[src/rtl/i8255_bus_master_pkg.sv]
`default_nettype none
// ============================================================================
// Module  : i8255_pkg
// Brief   : Shared addresses, FSM states and mode-word fields for the 8255 bus master.
// Revision: 1.0  initial release
// ============================================================================
package i8255_pkg;

  localparam logic [1:0] A_PA   = 2'b00;
  localparam logic [1:0] A_PB   = 2'b01;
  localparam logic [1:0] A_PC   = 2'b10;
  localparam logic [1:0] A_CTRL = 2'b11;

  typedef enum logic [2:0] {
    IDLE   = 3'd0,
    INIT   = 3'd1,
    SETUP  = 3'd2,
    STROBE = 3'd3,
    HOLD   = 3'd4
  } state_t;

  localparam int MODE_SET = 7;
  localparam int PA_IN    = 4;
  localparam int PCH_IN   = 3;
  localparam int PB_IN    = 1;
  localparam int PCL_IN   = 0;

  // Phase timer counts down to zero, so a phase of N cycles loads N-1.
  function automatic logic [3:0] phase_load(input int cyc);
    return 4'(cyc - 1);
  endfunction

endpackage
`default_nettype wire

[src/rtl/i8255_bus_master_if.sv]
`default_nettype none
// ============================================================================
// Module  : i8255_bus_master_if
// Brief   : Request/response handshake and 8255 CPU-bus signals of the bus master.
// Revision: 1.0  initial release
// ============================================================================
interface i8255_bus_master_if;

  logic       req_valid;
  logic       req_ready;
  logic       req_write;
  logic [1:0] req_addr;
  logic [7:0] req_wdata;
  logic       rsp_valid;
  logic [7:0] rsp_rdata;
  logic       cs_n;
  logic       rd_n;
  logic       wr_n;
  logic [1:0] a;
  logic [7:0] d_out;
  logic       d_oe;
  logic [7:0] d_in;

  modport master (
    input  req_valid, req_write, req_addr, req_wdata, d_in,
    output req_ready, rsp_valid, rsp_rdata, cs_n, rd_n, wr_n, a, d_out, d_oe
  );

  modport slave (
    output req_valid, req_write, req_addr, req_wdata, d_in,
    input  req_ready, rsp_valid, rsp_rdata, cs_n, rd_n, wr_n, a, d_out, d_oe
  );

endinterface
`default_nettype wire

[src/rtl/i8255_bus_master_phase_timer.sv]
`default_nettype none
// ============================================================================
// Module  : i8255_phase_timer
// Brief   : Loadable 4-bit down-counter; 'last' flags the final cycle of a phase.
// Revision: 1.0  initial release
// ============================================================================
module i8255_phase_timer (
  input  logic       clk,
  input  logic       reset,
  input  logic       load,
  input  logic [3:0] load_val,
  output logic       last
);

  logic [3:0] cnt_q;
  logic [3:0] cnt_d;

  always_comb begin
    cnt_d = cnt_q;
    if (load) begin
      cnt_d = load_val;
    end else if (cnt_q != 4'd0) begin
      cnt_d = cnt_q - 4'd1;
    end
  end

  always_ff @(posedge clk) begin
    if (reset) begin
      cnt_q <= 4'd0;
    end else begin
      cnt_q <= cnt_d;
    end
  end

  assign last = (cnt_q == 4'd0);

endmodule
`default_nettype wire

[src/rtl/i8255_bus_master.sv]
`default_nettype none
// ============================================================================
// Module  : i8255_bus_master
// Brief   : Turns valid/ready register requests into timed 8255 read/write cycles.
//           Define I8255M_INIT_EN to write INIT_MODE to the control port after reset.
// Revision: 1.0  initial release
// ============================================================================
module i8255_bus_master
  import i8255_pkg::*;
#(
  parameter int         SETUP_CYC  = 1,
  parameter int         STROBE_CYC = 3,
  parameter int         HOLD_CYC   = 1,
  parameter logic [7:0] INIT_MODE  = 8'h80
) (
  input  logic                  clk,
  input  logic                  reset,
  i8255_bus_master_if.master    bus
);

  localparam logic [3:0] SETUP_LD  = phase_load(SETUP_CYC);
  localparam logic [3:0] STROBE_LD = phase_load(STROBE_CYC);
  localparam logic [3:0] HOLD_LD   = phase_load(HOLD_CYC);

`ifdef I8255M_INIT_EN
  localparam state_t RESET_STATE = INIT;
`else
  localparam state_t RESET_STATE = IDLE;
`endif

  state_t     state_q, state_d;
  logic       write_q, write_d;
  logic [1:0] addr_q, addr_d;
  logic [7:0] wdata_q, wdata_d;
  logic       init_q, init_d;
  logic       req_ready_q, req_ready_d;
  logic       rsp_valid_q, rsp_valid_d;
  logic [7:0] rsp_rdata_q, rsp_rdata_d;
  logic       cs_n_q, cs_n_d;
  logic       rd_n_q, rd_n_d;
  logic       wr_n_q, wr_n_d;
  logic [1:0] a_q, a_d;
  logic [7:0] d_out_q, d_out_d;
  logic       d_oe_q, d_oe_d;

  logic       tmr_load;
  logic [3:0] tmr_val;
  logic       tmr_last;
  logic       accept;
  logic       active;

  i8255_phase_timer u_timer (
    .clk      (clk),
    .reset    (reset),
    .load     (tmr_load),
    .load_val (tmr_val),
    .last     (tmr_last)
  );

  always_comb begin
    state_d     = state_q;
    write_d     = write_q;
    addr_d      = addr_q;
    wdata_d     = wdata_q;
    init_d      = init_q;
    rsp_valid_d = 1'b0;
    rsp_rdata_d = rsp_rdata_q;
    tmr_load    = 1'b0;
    tmr_val     = SETUP_LD;
    accept      = bus.req_valid & req_ready_q & (state_q == IDLE);

    case (state_q)
      IDLE: begin
        if (accept) begin
          write_d  = bus.req_write;
          addr_d   = bus.req_addr;
          wdata_d  = bus.req_wdata;
          init_d   = 1'b0;
          tmr_load = 1'b1;
          state_d  = SETUP;
        end
      end
      INIT: begin
        write_d  = 1'b1;
        addr_d   = A_CTRL;
        wdata_d  = INIT_MODE;
        init_d   = 1'b1;
        tmr_load = 1'b1;
        state_d  = SETUP;
      end
      SETUP: begin
        if (tmr_last) begin
          tmr_load = 1'b1;
          tmr_val  = STROBE_LD;
          state_d  = STROBE;
        end
      end
      STROBE: begin
        if (tmr_last) begin
          if (!write_q) begin
            rsp_rdata_d = bus.d_in;
          end
          tmr_load = 1'b1;
          tmr_val  = HOLD_LD;
          state_d  = HOLD;
        end
      end
      HOLD: begin
        if (tmr_last) begin
          rsp_valid_d = ~init_q;
          state_d     = IDLE;
        end
      end
      default: state_d = IDLE;
    endcase

    // Bus pins are registered from the next state so they change in step with the FSM.
    active      = (state_d == SETUP) || (state_d == STROBE) || (state_d == HOLD);
    cs_n_d      = ~active;
    rd_n_d      = ~((state_d == STROBE) && !write_d);
    wr_n_d      = ~((state_d == STROBE) && write_d);
    a_d         = active ? addr_d : a_q;
    d_out_d     = (active && write_d) ? wdata_d : d_out_q;
    d_oe_d      = active && write_d;
    req_ready_d = (state_d == IDLE);
  end

  always_ff @(posedge clk) begin
    if (reset) begin
      state_q     <= RESET_STATE;
      write_q     <= 1'b0;
      addr_q      <= 2'b00;
      wdata_q     <= 8'h00;
      init_q      <= 1'b0;
      req_ready_q <= 1'b0;
      rsp_valid_q <= 1'b0;
      rsp_rdata_q <= 8'h00;
      cs_n_q      <= 1'b1;
      rd_n_q      <= 1'b1;
      wr_n_q      <= 1'b1;
      a_q         <= 2'b00;
      d_out_q     <= 8'h00;
      d_oe_q      <= 1'b0;
    end else begin
      state_q     <= state_d;
      write_q     <= write_d;
      addr_q      <= addr_d;
      wdata_q     <= wdata_d;
      init_q      <= init_d;
      req_ready_q <= req_ready_d;
      rsp_valid_q <= rsp_valid_d;
      rsp_rdata_q <= rsp_rdata_d;
      cs_n_q      <= cs_n_d;
      rd_n_q      <= rd_n_d;
      wr_n_q      <= wr_n_d;
      a_q         <= a_d;
      d_out_q     <= d_out_d;
      d_oe_q      <= d_oe_d;
    end
  end

  assign bus.req_ready = req_ready_q;
  assign bus.rsp_valid = rsp_valid_q;
  assign bus.rsp_rdata = rsp_rdata_q;
  assign bus.cs_n      = cs_n_q;
  assign bus.rd_n      = rd_n_q;
  assign bus.wr_n      = wr_n_q;
  assign bus.a         = a_q;
  assign bus.d_out     = d_out_q;
  assign bus.d_oe      = d_oe_q;

endmodule
`default_nettype wire
[src/flat_wrapper.sv]
// flat-port wrapper written by rule: the top's interface ports become plain ports
module i8255_bus_master_flat import i8255_pkg::*;
#(
  parameter int         SETUP_CYC  = 1,
  parameter int         STROBE_CYC = 3,
  parameter int         HOLD_CYC   = 1,
  parameter logic [7:0] INIT_MODE  = 8'h80
)
  (clk, reset, bus_req_valid, bus_req_write, bus_req_addr, bus_req_wdata, bus_d_in, bus_req_ready, bus_rsp_valid, bus_rsp_rdata, bus_cs_n, bus_rd_n, bus_wr_n, bus_a, bus_d_out, bus_d_oe);
  i8255_bus_master_if bus_i ();
  input  logic clk;
  input  logic reset;
  input wire logic [$bits(bus_i.req_valid)-1:0] bus_req_valid;
  input wire logic [$bits(bus_i.req_write)-1:0] bus_req_write;
  input wire logic [$bits(bus_i.req_addr)-1:0] bus_req_addr;
  input wire logic [$bits(bus_i.req_wdata)-1:0] bus_req_wdata;
  input wire logic [$bits(bus_i.d_in)-1:0] bus_d_in;
  output wire logic [$bits(bus_i.req_ready)-1:0] bus_req_ready;
  output wire logic [$bits(bus_i.rsp_valid)-1:0] bus_rsp_valid;
  output wire logic [$bits(bus_i.rsp_rdata)-1:0] bus_rsp_rdata;
  output wire logic [$bits(bus_i.cs_n)-1:0] bus_cs_n;
  output wire logic [$bits(bus_i.rd_n)-1:0] bus_rd_n;
  output wire logic [$bits(bus_i.wr_n)-1:0] bus_wr_n;
  output wire logic [$bits(bus_i.a)-1:0] bus_a;
  output wire logic [$bits(bus_i.d_out)-1:0] bus_d_out;
  output wire logic [$bits(bus_i.d_oe)-1:0] bus_d_oe;
  assign bus_i.req_valid = bus_req_valid;
  assign bus_i.req_write = bus_req_write;
  assign bus_i.req_addr = bus_req_addr;
  assign bus_i.req_wdata = bus_req_wdata;
  assign bus_i.d_in = bus_d_in;
  assign bus_req_ready = bus_i.req_ready;
  assign bus_rsp_valid = bus_i.rsp_valid;
  assign bus_rsp_rdata = bus_i.rsp_rdata;
  assign bus_cs_n = bus_i.cs_n;
  assign bus_rd_n = bus_i.rd_n;
  assign bus_wr_n = bus_i.wr_n;
  assign bus_a = bus_i.a;
  assign bus_d_out = bus_i.d_out;
  assign bus_d_oe = bus_i.d_oe;
  i8255_bus_master #(.SETUP_CYC(SETUP_CYC), .STROBE_CYC(STROBE_CYC), .HOLD_CYC(HOLD_CYC), .INIT_MODE(INIT_MODE)) u_core (.clk(clk), .reset(reset), .bus(bus_i));
endmodule
[config.mk]
export PLATFORM = asap7
export DESIGN_NAME = i8255_bus_master_flat
export DESIGN_NICKNAME = d
export VERILOG_FILES = /design/src/rtl/i8255_bus_master_pkg.sv /design/src/rtl/i8255_bus_master_if.sv /design/src/rtl/i8255_bus_master_phase_timer.sv /design/src/rtl/i8255_bus_master.sv /design/src/flat_wrapper.sv
export SDC_FILE = /design/constraint.sdc
export NUM_CORES = 1
export LEC_CHECK = 0
export BUFFER_PORTS_ARGS = -buffer_cell BUFx2_ASAP7_75t_R
export CAP_MARGIN = 20
export CORE_MARGIN = 0.75
export CORE_UTILIZATION = 50
export CORNER = TC
export CTS_BUF_LIST = BUFx2_ASAP7_75t_R
export CTS_CLUSTER_DIAMETER = 8
export CTS_CLUSTER_SIZE = 16
export DETAILED_ROUTE_END_ITERATION = 8
export PLACE_DENSITY = 0.81
export SLEW_MARGIN = 15
export SYNTH_ARGS = -nofsm -noshare
export SYNTH_HDL_FRONTEND = slang
export SYNTH_SLANG_ARGS = --single-unit
[constraint.sdc]
# times in ps, capacitances in fF
create_clock -name clk -period 420 [get_ports clk]
set_clock_uncertainty 20 [all_clocks]
set_input_delay 21 -clock clk [delete_from_list [all_inputs] [get_ports clk]]
set_output_delay 21 -clock clk [all_outputs]
set_load 1 [all_outputs]
=== Yosys cells after proc, flatten, opt, wreduce, memory -nomap -nowiden ===
Index checks and enable logic that the tools add are counted.

* Add/subtract/negate cells: 1
* Equal/unequal tests: 8
* Multiplexer cells: 20
* Bitwise operators: 9
* Reduce and logical (&&, ||, !) cells: 16

{| class="wikitable"
|+ Operators by type and width
! cell !! count
|-
| $pmux W8 S2 || 1
|-
| $pmux W3 S5 || 1
|-
| $eq A3 B2 Y1 const B || 4
|-
| $mux W3 || 4
|-
| $mux W4 || 3
|-
| $mux W8 || 1
|-
| $not A1 Y1 || 7
|-
| $eq A3 B3 Y1 const B || 2
|-
| $logic_not A3 Y1 || 2
|-
| $logic_not A4 Y1 || 1
|-
| $mux W1 || 4
|-
| $mux W2 || 2
|-
| $pmux W1 S2 || 2
|-
| $pmux W2 S2 || 1
|-
| $reduce_bool A2 Y1 || 2
|-
| $reduce_bool A4 Y1 || 1
|-
| $sub A4 B1 Y4 const B || 1
|-
| $eq A3 B1 Y1 const B || 1
|-
| $logic_and A1 B1 Y1 || 3
|-
| $pmux W1 S3 || 1
|-
| $reduce_and A3 Y1 || 1
|-
| $reduce_or A3 Y1 || 1
|-
| $and A1 B1 Y1 || 2
|-
| $logic_or A1 B1 Y1 || 2
|-
| 4 further kinds || 4
|}

* Bits in registers: 43
* Input port bits: 22
* Output and inout bits: 24
* Word-level logic and storage cells: 69

=== Logic depth before layout (Yosys ltp) ===
Gate-level depths: netlist (run 1).

* Depth after elaboration: 8
* Depth in mapped cells: 8
* Mapped depth without buffers: 5

=== Hierarchy ===
From an unflattened synthesis (run 1), not the netlist that was laid out.

* Cells, all modules: 205
* Area total of the unflattened synthesis: 26.711 µm²

{| class="wikitable"
|+ By module, submodules not included
! module !! instances !! cells an instance !! area an instance (µm²) !! sequential area each (µm²)
|-
| i8255_bus_master || 1 || 181 || 23.532 || 11.372
|-
| i8255_phase_timer || 1 || 24 || 3.178 || 1.166
|}

=== Worst setup path after synthesis (run 1) ===
OpenSTA, ideal clock, no wires.

* Path kind: reg2reg
* Start: register u_core.state_q[1]
* End: register u_core.d_out_q[1] (netlist: u_core.bus.d_out[1])
* Setup time: 19.1 ps
* Arrival: 227.3 ps
* Required time: 380.9 ps
* Setup slack: 153.6 ps
* Cell stages (with the launch flop): 6
* Buffers on the path: 1
* Clock period less this slack: 266.4 ps
* Path through: DFFHQNx1 AND5x2 AO221x2 BUFx6f AO22x1 OA21x2

* Word-level cells in the longest chain between the ends: 8
* Elaborated cells between the ends (all ways): 21
* Classes of those cells: eq/ne: 7; mux: 9; bitwise: 1; reduce/logical: 4

{| class="wikitable"
|+ Ends and longest elaborated chain
! element !! line !! source
|-
| start: declaration || i8255_bus_master.sv:31 || <nowiki>state_t state_q, state_d;</nowiki>
|-
| start signal: assignment || i8255_bus_master.sv:145 || <nowiki>state_q <= state_d;</nowiki>
|-
| $logic_not A3 Y1 || i8255_bus_master.sv:70, i8255_bus_master.sv:72 ||
|-
| $and A1 B1 Y1 || i8255_bus_master.sv:70 || <nowiki>accept = bus.req_valid & req_ready_q & (state_q == IDLE);</nowiki>
|-
| $mux W3 || i8255_bus_master.sv:74 || <nowiki>if (accept) begin</nowiki>
|-
| $pmux W3 S5 || i8255_bus_master.sv:72 || <nowiki>case (state_q)</nowiki>
|-
| $eq A3 B2 Y1 || i8255_bus_master.sv:118 || <nowiki>active = (state_d == SETUP) || (state_d == STROBE) || (state_d == HOLD);</nowiki>
|-
| $logic_or A1 B1 Y1 (2 in series) || i8255_bus_master.sv:118 ||
|-
| $logic_and A1 B1 Y1 || i8255_bus_master.sv:123 || <nowiki>d_out_d = (active && write_d) ? wdata_d : d_out_q;</nowiki>
|-
| end signal: assignment || i8255_bus_master.sv:157 || <nowiki>d_out_q <= d_out_d;</nowiki>
|-
| end: declaration || i8255_bus_master.sv:43 || <nowiki>logic [7:0] d_out_q, d_out_d;</nowiki>
|}

Several ways; a longest one is shown, not always the timed one.
A chain may end at the register's enable or synchronous reset.

=== Worst setup path in the final report (run 1) ===
* Start: register u_core.state_q[0]
* End: register u_core.d_out_q[7] (netlist: u_core.bus.d_out[7])

Same word-level chain as after synthesis.

==> results of run 1 <==
==> worst max-delay path, stage by stage, from the launching register on <==
cell	delay, ps
DFFHQNx1	89
NAND2x1	39
NOR3x1	30
AO21x1	54
NAND2x1	50
OA21x2	34
==> cells in the mapped netlist (all sizes together) <==
library cell,number
INV,44
DFFHQN,43
OA21,27
AO21,11
BUF,10
OA211,10
AND2,9
AO22,8
NAND2,8
AND4,6
NOR2,6
OR3,6
AND3,3
AO221,2
AOI21,2
OR2,2
AND5,1
AOI211,1
AOI22,1
NOR3,1
OR5,1
XNOR2,1
==> per-layer routing <==
metal	vias to the layer above	part of all wire (%)	track usage, %
M6	0	0	0
M5	0	3.4	2.57
M7	-	0	0
M3	126	46	14.2
M1	826	-	-
M4	36	9.0	2.24
M2	1046	41	18.9
==> where the power goes <==
| part | internal (mW) | switching, mW |
|---|---|---|
| Sequential | 0.165 | 0.0156 |
| Combinational | 0.0744 | 0.0694 |
| Clock | 0.0163 | 0.0385 |
| Total | 0.256 | 0.124 |
==> cell type report <==
class,count,area (um^2),share of cell area (%)
Inverter,44,1.95,5.76
Tap cell,52,1.52,4.47
Multi-Input combinational cell,106,11.4,33.5
Timing Repair Buffer,82,5.98,17.6
Sequential cell,43,12.5,37.0
Clock buffer,6,0.437,1.29
Clock inverter,2,0.146,0.430
==> flip-flops by register name (all words and copies together) (netlist names) <==
signal	flops
u_core.u_timer.cnt_q	4
u_core.bus.rd_n	1
u_core.addr_q	2
u_core.bus.d_oe	1
u_core.bus.wr_n	1
u_core.bus.d_out	8
u_core.bus.rsp_valid	1
u_core.bus.req_ready	1
u_core.bus.cs_n	1
u_core.write_q	1
u_core.wdata_q	8
u_core.bus.rsp_rdata	8
u_core.bus.a	2
u_core.init_q	1
u_core.state_q	3
==> worst paths after layout <==
| check | slack, ps | end | startpoint |
|---|---|---|---|
| worst min register to register | 32 | u_core.bus.a[1] | u_core.bus.a[1] |
| worst max register to register | 92 | u_core.bus.d_out[7] | u_core.state_q[0] |
| worst min-delay path | 3 | u_core.wdata_q[6] | bus_req_wdata[6] |
| worst max-delay path | 92 | u_core.bus.d_out[7] | u_core.state_q[0] |
==> cell families (layout without fill, tap and decap cells) <==
kind of cell	after synthesis	count (layout)	share of synthesized area, %
AND/OR/NAND/NOR	43	43	16.4
AO/OA/AOI/OAI	62	62	25.3
buffers and inverters	54	134	11.2
flip-flops	43	43	46.6
XOR/XNOR	1	1	0.596
==> stage by stage <==
stage | hold slack [ps] | cell area, um^2
global route | 0.0450 | 33.9
CTS | 0.442 | 33.6
floorplan | 20.4 | 26.9
global placement | 30.7 | 30.6
detailed placement | 30.7 | 30.6
finish | 2.88 | 33.9
==> key figures, run 1 <==
Run status
  – Outcome: completed

Timing
  – Total Negative Setup Slacks: 0 ps
  – Endpoints failing setup: 0
  – Fin crit period: 328 ps
  – Slew Limit Fails: 0
  – Final period utilization: 78.1%
  – Slew @ Worst Pin: 208 ps
  – RSZ-0062 raised after global routing: no
  – Final hold vios: 0
  – Rel. slew slack: 35.0%
  – Fmax achieved: 3.05 GHz
  – PnR worst setup slack: 91.8 ps

Yosys
  – Share of the synthesized area in the top cell type: 46.6%
  – Flops & latches, synth: 43
  – Synth warn: 1
  – Synthesized instance count: 203
  – Synth area leader: DFFHQNx1
  – Number of distinct library cells after synthesis: 29
  – Post-Syn Area: 26.9 um^2
  – Syn Nets: 225
  – Avg Cell Area, Syn: 0.133 um^2
  – Seq/Total Area, Yosys: 46.6%
  – Area contributors post-synth: DFFHQNx1 47%, OA21x2 10%, INVx1 7.0%, OA211x2 4.3%, AO22x1 3.9%

Floorplanning
  – Chip height: 8.83 um
  – Starting Density: 52.6%
  – I/O pins: 46
  – Site Rows: 26
  – Core box area: 51.2 um^2
  – Die width: 8.83 um
  – Die footprint: 78.0 um^2

Clocking
  – Hold_buf cts: 32
  – Max Root-Sink Buffers: 2
  – Number of buffers inserted by post-CTS setup repair: 0
  – Root Driver: BUFx2
  – Post-CTS sizing: 0
  – H-tree level count: 2
  – Worst-Skew Late Latency: 54 ps
  – TritonCTS clock tree: done
  – Cts bufs inserted: 5
  – Clock sinks: 43
  – Reg clk slew, reported paths: 38 ps

Drt
  – Initial DRC Count: 35
  – Routed WL per cell: 1.42 um
  – Vias per cell: 6.07
  – DRT antenna net count: 0
  – Drc violations: 0
  – TritonRoute pass-1 iters: 2
  – Wire length on M2: 197 um
  – M4 wire length: 43 um
  – DR vias: 2,034
  – Drt total wl: 476 um
  – DR WL M3: 219 um

Setup path
  – WP data arrival: 351 ps
  – CP Class: register to register
  – Critical Path Source Type: register
  – Crit-path max FO: 12
  – Cell count of the worst reg-to-reg path: 5
  – Req. time, crit path: 443 ps
  – Critical path endpoint category: register

Power
  – Standby leakage power: 31.3 nW
  – Power Density: 11,200 nW/um^2
  – Worst VDD drop: 0.00255 V
  – Total power: 379 uW

Global route
  – Largest net degree at the start of global routing: 35
  – Vias in the first global route: 1,902
  – First-pass GRT wire length: 784 um
  – Grt ovf: 0
  – Gr usage total: 7.76%

Place
  – Post-DP HPWL: 330 um
  – Port Buffer Count: 45
  – RD Place Congestion: 0.529
  – Placed cells: 290
  – DP Worst Slack: 96.1 ps

Finish
  – Commonest non-fill, non-tap cell in the layout: BUFx2
  – Ant diodes: 0
  – Fillcell total: 270
  – Fraction of layout cells with a size suffix above 1: 52.7%
  – Layout area overhead: 26.1%
  – Final std cells w/o fill: 335
  – Util after Layout: 66.3%
  – Nets: 304
  – Most frequent cells in the layout: 88 x BUFx2, 43 x INVx1, 43 x DFFHQNx1

Flow run
  – MaxCap Viol Count: 0

Worst hold path
  – Hold Path Stages: 4
  – Hold Crit Class: input port to register
Note: power is estimated with default switching activity, not from simulation.
==> inputs of run 2 (changes only) <==
--- a/config.mk
+++ b/config.mk
@@ -14,7 +14,7 @@
 export CTS_CLUSTER_DIAMETER = 8
 export CTS_CLUSTER_SIZE = 16
 export DETAILED_ROUTE_END_ITERATION = 8
-export PLACE_DENSITY = 0.81
+export PLACE_DENSITY = 0.84
 export SLEW_MARGIN = 15
 export SYNTH_ARGS = -nofsm -noshare
 export SYNTH_HDL_FRONTEND = slang
==> constraint.sdc (replaced) <==
# times in ps, capacitances in fF
create_clock -name clk -period 280 [get_ports clk]
set_clock_uncertainty 20 [all_clocks]
set_input_delay 14 -clock clk [delete_from_list [all_inputs] [get_ports clk]]
set_output_delay 14 -clock clk [all_outputs]
set_load 1 [all_outputs]
==> run 2 against run 1 <==
  * Clock power rose by 51%
  * Wire length rose by 9.2%
  * Sequential power rose by 47%
  * Worst setup slack got worse by 89 ps
  * Largest cell class unchanged
  * First-iteration DRC count fell by 2.9%
  * Sequential cell count did not move
  * Cell count rose by 9.0%
==> key figures, run 2 (synthesis results as in run 1) <==
Run status
  – Outcome: completed

Finish
  – Final std cells w/o fill: 365 (+9.0%)
  – Util after Layout: 71.4% (+5.1 points)
  – Fraction of layout cells with a size suffix above 1: 57.8% (+5.2 points)
  – Fillcell total: 248 (-8.1%)
  – Nets: 334 (+9.9%)
  – Most frequent cells in the layout: 100 x BUFx2, 43 x INVx1, 42 x DFFHQNx1
  – Flip-flop and latch area: 12.6 um^2 (+0.12%)
  – Ant diodes: 0 (unchanged)
  – Multi-input gate area: 11.4 um^2 (+0.13%)
  – Layout area overhead: 35.8%
  – Commonest non-fill, non-tap cell in the layout: BUFx2
  – Finished Cell Area: 36.5 um^2 (+7.6%)

Drt
  – Wire length on M2: 190 um (-3.6%)
  – Top Metal Used: M5
  – Drc violations: 0 (unchanged)
  – DRT antenna net count: 0 (unchanged)
  – Initial DRC Count: 34 (-2.9%)
  – Routed WL per cell: 1.42 um (+0.26%)
  – Drt total wl: 520 um (+9.2%)
  – DR WL M3: 260 um (+19%)
  – DR vias: 2,080 (+2.3%)
  – Vias per cell: 5.70 (-6.1%)
  – TritonRoute pass-1 iters: 3 (+1)
  – M4 wire length: 49 um (+14%)

Global route
  – Largest net degree at the start of global routing: 18 (-49%)
  – First-pass GRT wire length: 887 um (+13%)
  – Vias in the first global route: 2,076 (+9.1%)
  – Gr usage total: 8.87% (+1.1 points)
  – Grt ovf: 0 (unchanged)

Setup path
  – Cell count of the worst reg-to-reg path: 5 (unchanged)
  – WP data arrival: 301 ps (-50 ps)
  – Req. time, crit path: 304 ps (-139 ps)
  – Critical Path Source Type: register
  – Reg2reg start: u_core.u_timer.cnt_q[2]
  – R2R setup slack: 2 ps (-89 ps)
  – Critical path endpoint category: register
  – CP Class: register to register
  – RR Endpoint: u_core.bus.d_out[3]
  – Crit-path max FO: 8 (-4)

Place
  – Port Buffer Count: 45 (unchanged)
  – Placed cells: 308 (+6.2%)
  – Dpl cell area: 32.3 um^2 (+5.5%)
  – Post-DP HPWL: 350 um (+5.9%)
  – DP Worst Slack: 6.01 ps (-90.1 ps)
  – RD Place Congestion: 0.532 (+0.47%)

Clocking
  – Max Root-Sink Buffers: 2 (unchanged)
  – TritonCTS clock tree: done
  – Cts bufs inserted: 5 (unchanged)
  – Clock sinks: 43 (unchanged)
  – Worst-Skew Late Latency: 55 ps (about the same)
  – Root Driver: BUFx2
  – H-tree level count: 2 (unchanged)
  – Reg clk slew, reported paths: 39 ps (+2 ps)

Timing
  – Fmax achieved: 3.60 GHz (+18%)
  – Rel. slew slack: 81.3% (+46 points)
  – Total Negative Setup Slacks: 0 ps (unchanged)
  – Slew Limit Fails: 0 (unchanged)
  – Endpoints failing setup: 0 (unchanged)
  – Hold Slack: 6.69 ps (+3.81 ps)
  – Fin crit period: 278 ps (-50.7 ps)
  – PnR worst setup slack: 2.49 ps (-89.3 ps)
  – Slew @ Worst Pin: 59.7 ps (-148 ps)
  – Final hold vios: 0 (unchanged)
  – RSZ-0062 raised after global routing: yes
  – Final period utilization: 99.1% (+21 points)

Worst hold path
  – Hold endpoint: u_core.bus.d_oe
  – Worst Hold Launch: bus_req_write
  – Hold Path Stages: 4 (unchanged)
  – Hold Crit Class: input port to register

Floorplanning
  – Site Rows: 26 (unchanged)
  – Chip height: 8.83 um (unchanged)
  – Core box area: 51.2 um^2 (unchanged)
  – Die width: 8.83 um (unchanged)
  – I/O pins: 46 (unchanged)
  – Starting Density: 52.6% (unchanged)
  – Die footprint: 78.0 um^2 (unchanged)

Power
  – Power Density: 16,500 nW/um^2 (+47%)
  – Worst VDD drop: 0.00381 V (+49%)
  – Total power: 602 uW (+59%)
  – Standby leakage power: 35.4 nW (+13%)

Flow run
  – MaxCap Viol Count: 0 (unchanged)
## run 2: changes by cell type in the layout (fill, tap and decap cells not counted)
| cell | delta |
|---|---|
| BUFx3 | +16 |
| DFFHQNx2 | +1 |
| OR3x2 | +1 |
| BUFx2 | +12 |
| DFFHQNx1 | -1 |
| OR3x1 | -1 |
| BUFx6f | +2 |
## run 2: critical path, stage by stage (launching register included)
cell and delay [ps]:
DFFHQNx1 67, AND4x2 47, NOR3x1 22, AO21x1 36, NAND2x1 40, OA21x2 33
## run 2: worst max-delay path by stage
stage                       startpoint                   to
2_1_floorplan        u_core.state_q[1]  u_core.bus.d_out[1]
3_3_place_gp         u_core.state_q[1]  u_core.bus.d_out[5]
3_5_place_dp         u_core.state_q[1]  u_core.bus.d_out[1]
4_1_cts              u_core.state_q[1]  u_core.bus.d_out[4]
5_1_grt              u_core.state_q[1]  u_core.bus.d_out[0]
6_report       u_core.u_timer.cnt_q[2]  u_core.bus.d_out[3]
## run 2: timing repair
action / CTS / global route
endpoints found under the hold margin: 35 / 0
hold buffers: 49 / 0
setup endpoints to repair: 0 / 10
resized for setup: 0 / 2
setup buffers: 0 / 0
## run 2: power by group
group / leakage (nW) / internal [mW] / switching [mW]
registers: 9.57 / 0.248 / 0.0182
logic: 25.3 / 0.137 / 0.116
clock network: 0.563 / 0.0244 / 0.0583
total: 35.4 / 0.409 / 0.193
## run 2: area by class of cell
class	count	area share, %
tap	52	4.15
clock inverter	2	0.399
inverter	44	5.35
sequential	43	34.4
multi-input combinational	106	31.1
clock buffer	6	1.20
timing repair buffer	112	23.4
## run 2: metal layers
layer | GRT usage, % | vias to the layer above
M3 | 18.1 | 115
M2 | 19.0 | 1051
M5 | 2.74 | 0
M4 | 3.04 | 28
M6 | 0 | 0
M7 | 0 | -
M1 | - | 886
==> inputs of run 3 (changes only) <==
--- a/config.mk
+++ b/config.mk
@@ -7,8 +7,10 @@
 export LEC_CHECK = 0
 export BUFFER_PORTS_ARGS = -buffer_cell BUFx2_ASAP7_75t_R
 export CAP_MARGIN = 20
+export CELL_PAD_IN_SITES_DETAIL_PLACEMENT = 2
+export CELL_PAD_IN_SITES_GLOBAL_PLACEMENT = 2
 export CORE_MARGIN = 0.75
-export CORE_UTILIZATION = 50
+export CORE_UTILIZATION = 32
 export CORNER = TC
 export CTS_BUF_LIST = BUFx2_ASAP7_75t_R
 export CTS_CLUSTER_DIAMETER = 8
==> run 3 against run 2 <==
  * Final area is 1.9% higher
  * Highest routed layer unchanged
  * Sequential share of layout area fell by 0.59 points
  * Largest cell class unchanged
  * Maximum frequency rose by 1.5%
==> key figures, run 3 (synthesis results as in run 1) <==
Power
  – Power Density: 16,600 nW/um^2 (+0.45%)
  – Switching power: 206 uW (+7.0%)
  – Clk pwr share: 14.2% (+0.5 points)
  – Sw Ratio: 33.4% (+1.4 points)
  – Sequential Power Share: 43.4% (-0.8 points)
  – Internal: 410 uW (+0.16%)
  – Power share of the combinational group: 42.4% (+0.3 points)
  – Standby leakage power: 35.8 nW (+1.1%)
  – Worst VDD drop: 0.00421 V (+11%)

Floorplanning
  – I/O pins: 46 (unchanged)
  – Die width: 10.7 um (+21%)
  – Die footprint: 114 um^2 (+46%)
  – Site Rows: 33 (+27%)
  – Starting Density: 33.1% (-19 points)
  – Core box area: 81.3 um^2 (+59%)
  – Chip height: 10.7 um (+21%)

Drt
  – Initial DRC Count: 20 (-41%)
  – Drc violations: 0 (unchanged)
  – Drt total wl: 651 um (+25%)
  – TritonRoute pass-1 iters: 2 (-1)
  – Routed WL per cell: 1.71 um (+20%)
  – DR vias: 2,121 (+2.0%)
  – DRT antenna net count: 0 (unchanged)
  – Vias per cell: 5.58 (-2.1%)

Finish
  – Finished Cell Area: 37.2 um^2 (+1.9%)
  – Util after Layout: 45.8% (-26 points)
  – Commonest non-fill, non-tap cell in the layout: BUFx2
  – Most frequent cells in the layout: 99 x BUFx2, 43 x INVx1, 41 x DFFHQNx1
  – Fraction of layout cells with a size suffix above 1: 58.6% (+0.77 points)
  – Ant diodes: 0 (unchanged)
  – Nets: 335 (+0.30%)
  – Layout area overhead: 38.3%

Setup path
  – Critical Path, Cell by Cell: NAND2x2 -> AO21x1 -> AO21x1 -> BUFx6f -> AO22x1 -> OA21x2
  – Crit path buffers/inverters: 1 (+1)
  – Most frequent CP cell: AO21x1
  – WP data arrival: 299 ps (-2 ps)
  – Crit-path max FO: 10 (+2)
  – CP Class: register to register
  – Crit-path slowest cell: DFFHQNx2
  – Req. time, crit path: 306 ps (+2 ps)
  – Critical Path Source Type: register
  – Critical path endpoint category: register
  – Crit-path max cell delay: 84 ps (+17 ps)
  – Largest delay contributor family on the critical path: compound AO/OA/AOI/OAI gates

Global route
  – Gr usage total: 7.46% (-1.4 points)
  – Largest net degree at the start of global routing: 30 (+12)
  – First-pass GRT wire length: 1.06 mm (+20%)
  – Vias in the first global route: 2,322 (+12%)
  – Grt ovf: 0 (unchanged)

Timing
  – RSZ-0062 raised after global routing: no
  – Slew Limit Fails: 0 (unchanged)
  – Fin crit period: 273 ps (-4.07 ps)
  – Rel. slew slack: 83.3% (+1.9 points)
  – Final period utilization: 97.7% (-1.5 points)
  – Fmax achieved: 3.66 GHz (+1.5%)
  – Total Negative Setup Slacks: 0 ps (unchanged)
  – Slew @ Worst Pin: 53.6 ps (-6.14 ps)
  – Final hold vios: 0 (unchanged)
  – PnR worst setup slack: 6.56 ps (+4.07 ps)
  – Endpoints failing setup: 0 (unchanged)

Clocking
  – Max Root-Sink Buffers: 2 (unchanged)
  – TritonCTS clock tree: done
  – Cts bufs inserted: 5 (unchanged)
  – Root Driver: BUFx2
  – H-tree level count: 2 (unchanged)
  – Clock sinks: 43 (unchanged)
  – Worst-Skew Late Latency: 57 ps (+2 ps)
  – Reg clk slew, reported paths: 41 ps (+2 ps)

Place
  – Dpl cell area: 32.8 um^2 (+1.4%)
  – DP Worst Slack: 2.59 ps (-3.41 ps)
  – RD Place Congestion: 0.512 (-3.8%)
  – Post-DP HPWL: 436 um (+25%)
  – Port Buffer Count: 45 (unchanged)

Worst hold path
  – Hold Crit Class: input port to register

Flow run
  – MaxCap Viol Count: 0 (unchanged)

Run status
  – Outcome: completed
==> run 3: per-stage QoR <==
stage	instances	power [mW]	hold slack, ps
2_1_floorplan	203	0.452	13.4
3_3_place_gp	322	0.517	25.2
4_1_cts	379	0.614	0.722
3_5_place_dp	322	0.522	25.5
5_1_grt	380	0.640	0.532
6_report	380	0.616	1.66
==> run 3: final timing paths <==
check / slack (ps) / cells after the start / start / end
min: 2 / 5 / reset / u_core.u_timer.cnt_q[3]
max reg2reg: 7 / 6 / u_core.state_q[0] / u_core.bus.d_out[4]
min reg2reg: 34 / 1 / u_core.bus.a[1] / u_core.bus.a[1]
max: 7 / 6 / u_core.state_q[0] / u_core.bus.d_out[4]
==> run 3: timing repair <==
item,4_1_cts,5_1_grt
resized for setup,0,4
endpoints found under the hold margin,37,0
setup buffers,0,1
hold buffers,49,0
setup endpoints to repair,0,9
==> run 3: layout make-up <==
| class | count | area, um^2 |
|---|---|---|
| Clock inverter | 3 | 0.233 |
| Tap cell | 66 | 1.92 |
| Clock buffer | 5 | 0.365 |
| Inverter | 44 | 1.95 |
| Timing Repair Buffer | 113 | 8.69 |
| Fill cell | 556 | 44.1 |
| Sequential cell | 43 | 12.6 |
| Multi-Input combinational cell | 106 | 11.5 |
==> run 3: tightest hold or removal path: cells and delay by family <==
family / cells / cell delay [ps]
buf+inv: 4 / 64
simple gates: 1 / 21
==> run 3: metal layers <==
| layer | up-vias | global-route usage [%] | wire [um] |
|---|---|---|---|
| M3 | 72 | 15.8 | 318 |
| M6 | 0 | 0 | 0 |
| M4 | 33 | 2.24 | 33 |
| M2 | 1128 | 15.6 | 272 |
| M7 | - | 0 | 0 |
| M1 | 888 | - | - |
| M5 | 0 | 2.63 | 26 |
==> run 3: power by group through the flow <==
| stage | registers [mW] | clock network, mW | logic (mW) |
|---|---|---|---|
| floorplan | 0.275 | 0 | 0.177 |
| global placement | 0.275 | 0 | 0.242 |
| detailed placement | 0.276 | 0 | 0.246 |
| CTS | 0.267 | 0.0883 | 0.259 |
| global route | 0.270 | 0.0936 | 0.276 |
| finish | 0.267 | 0.0873 | 0.262 |
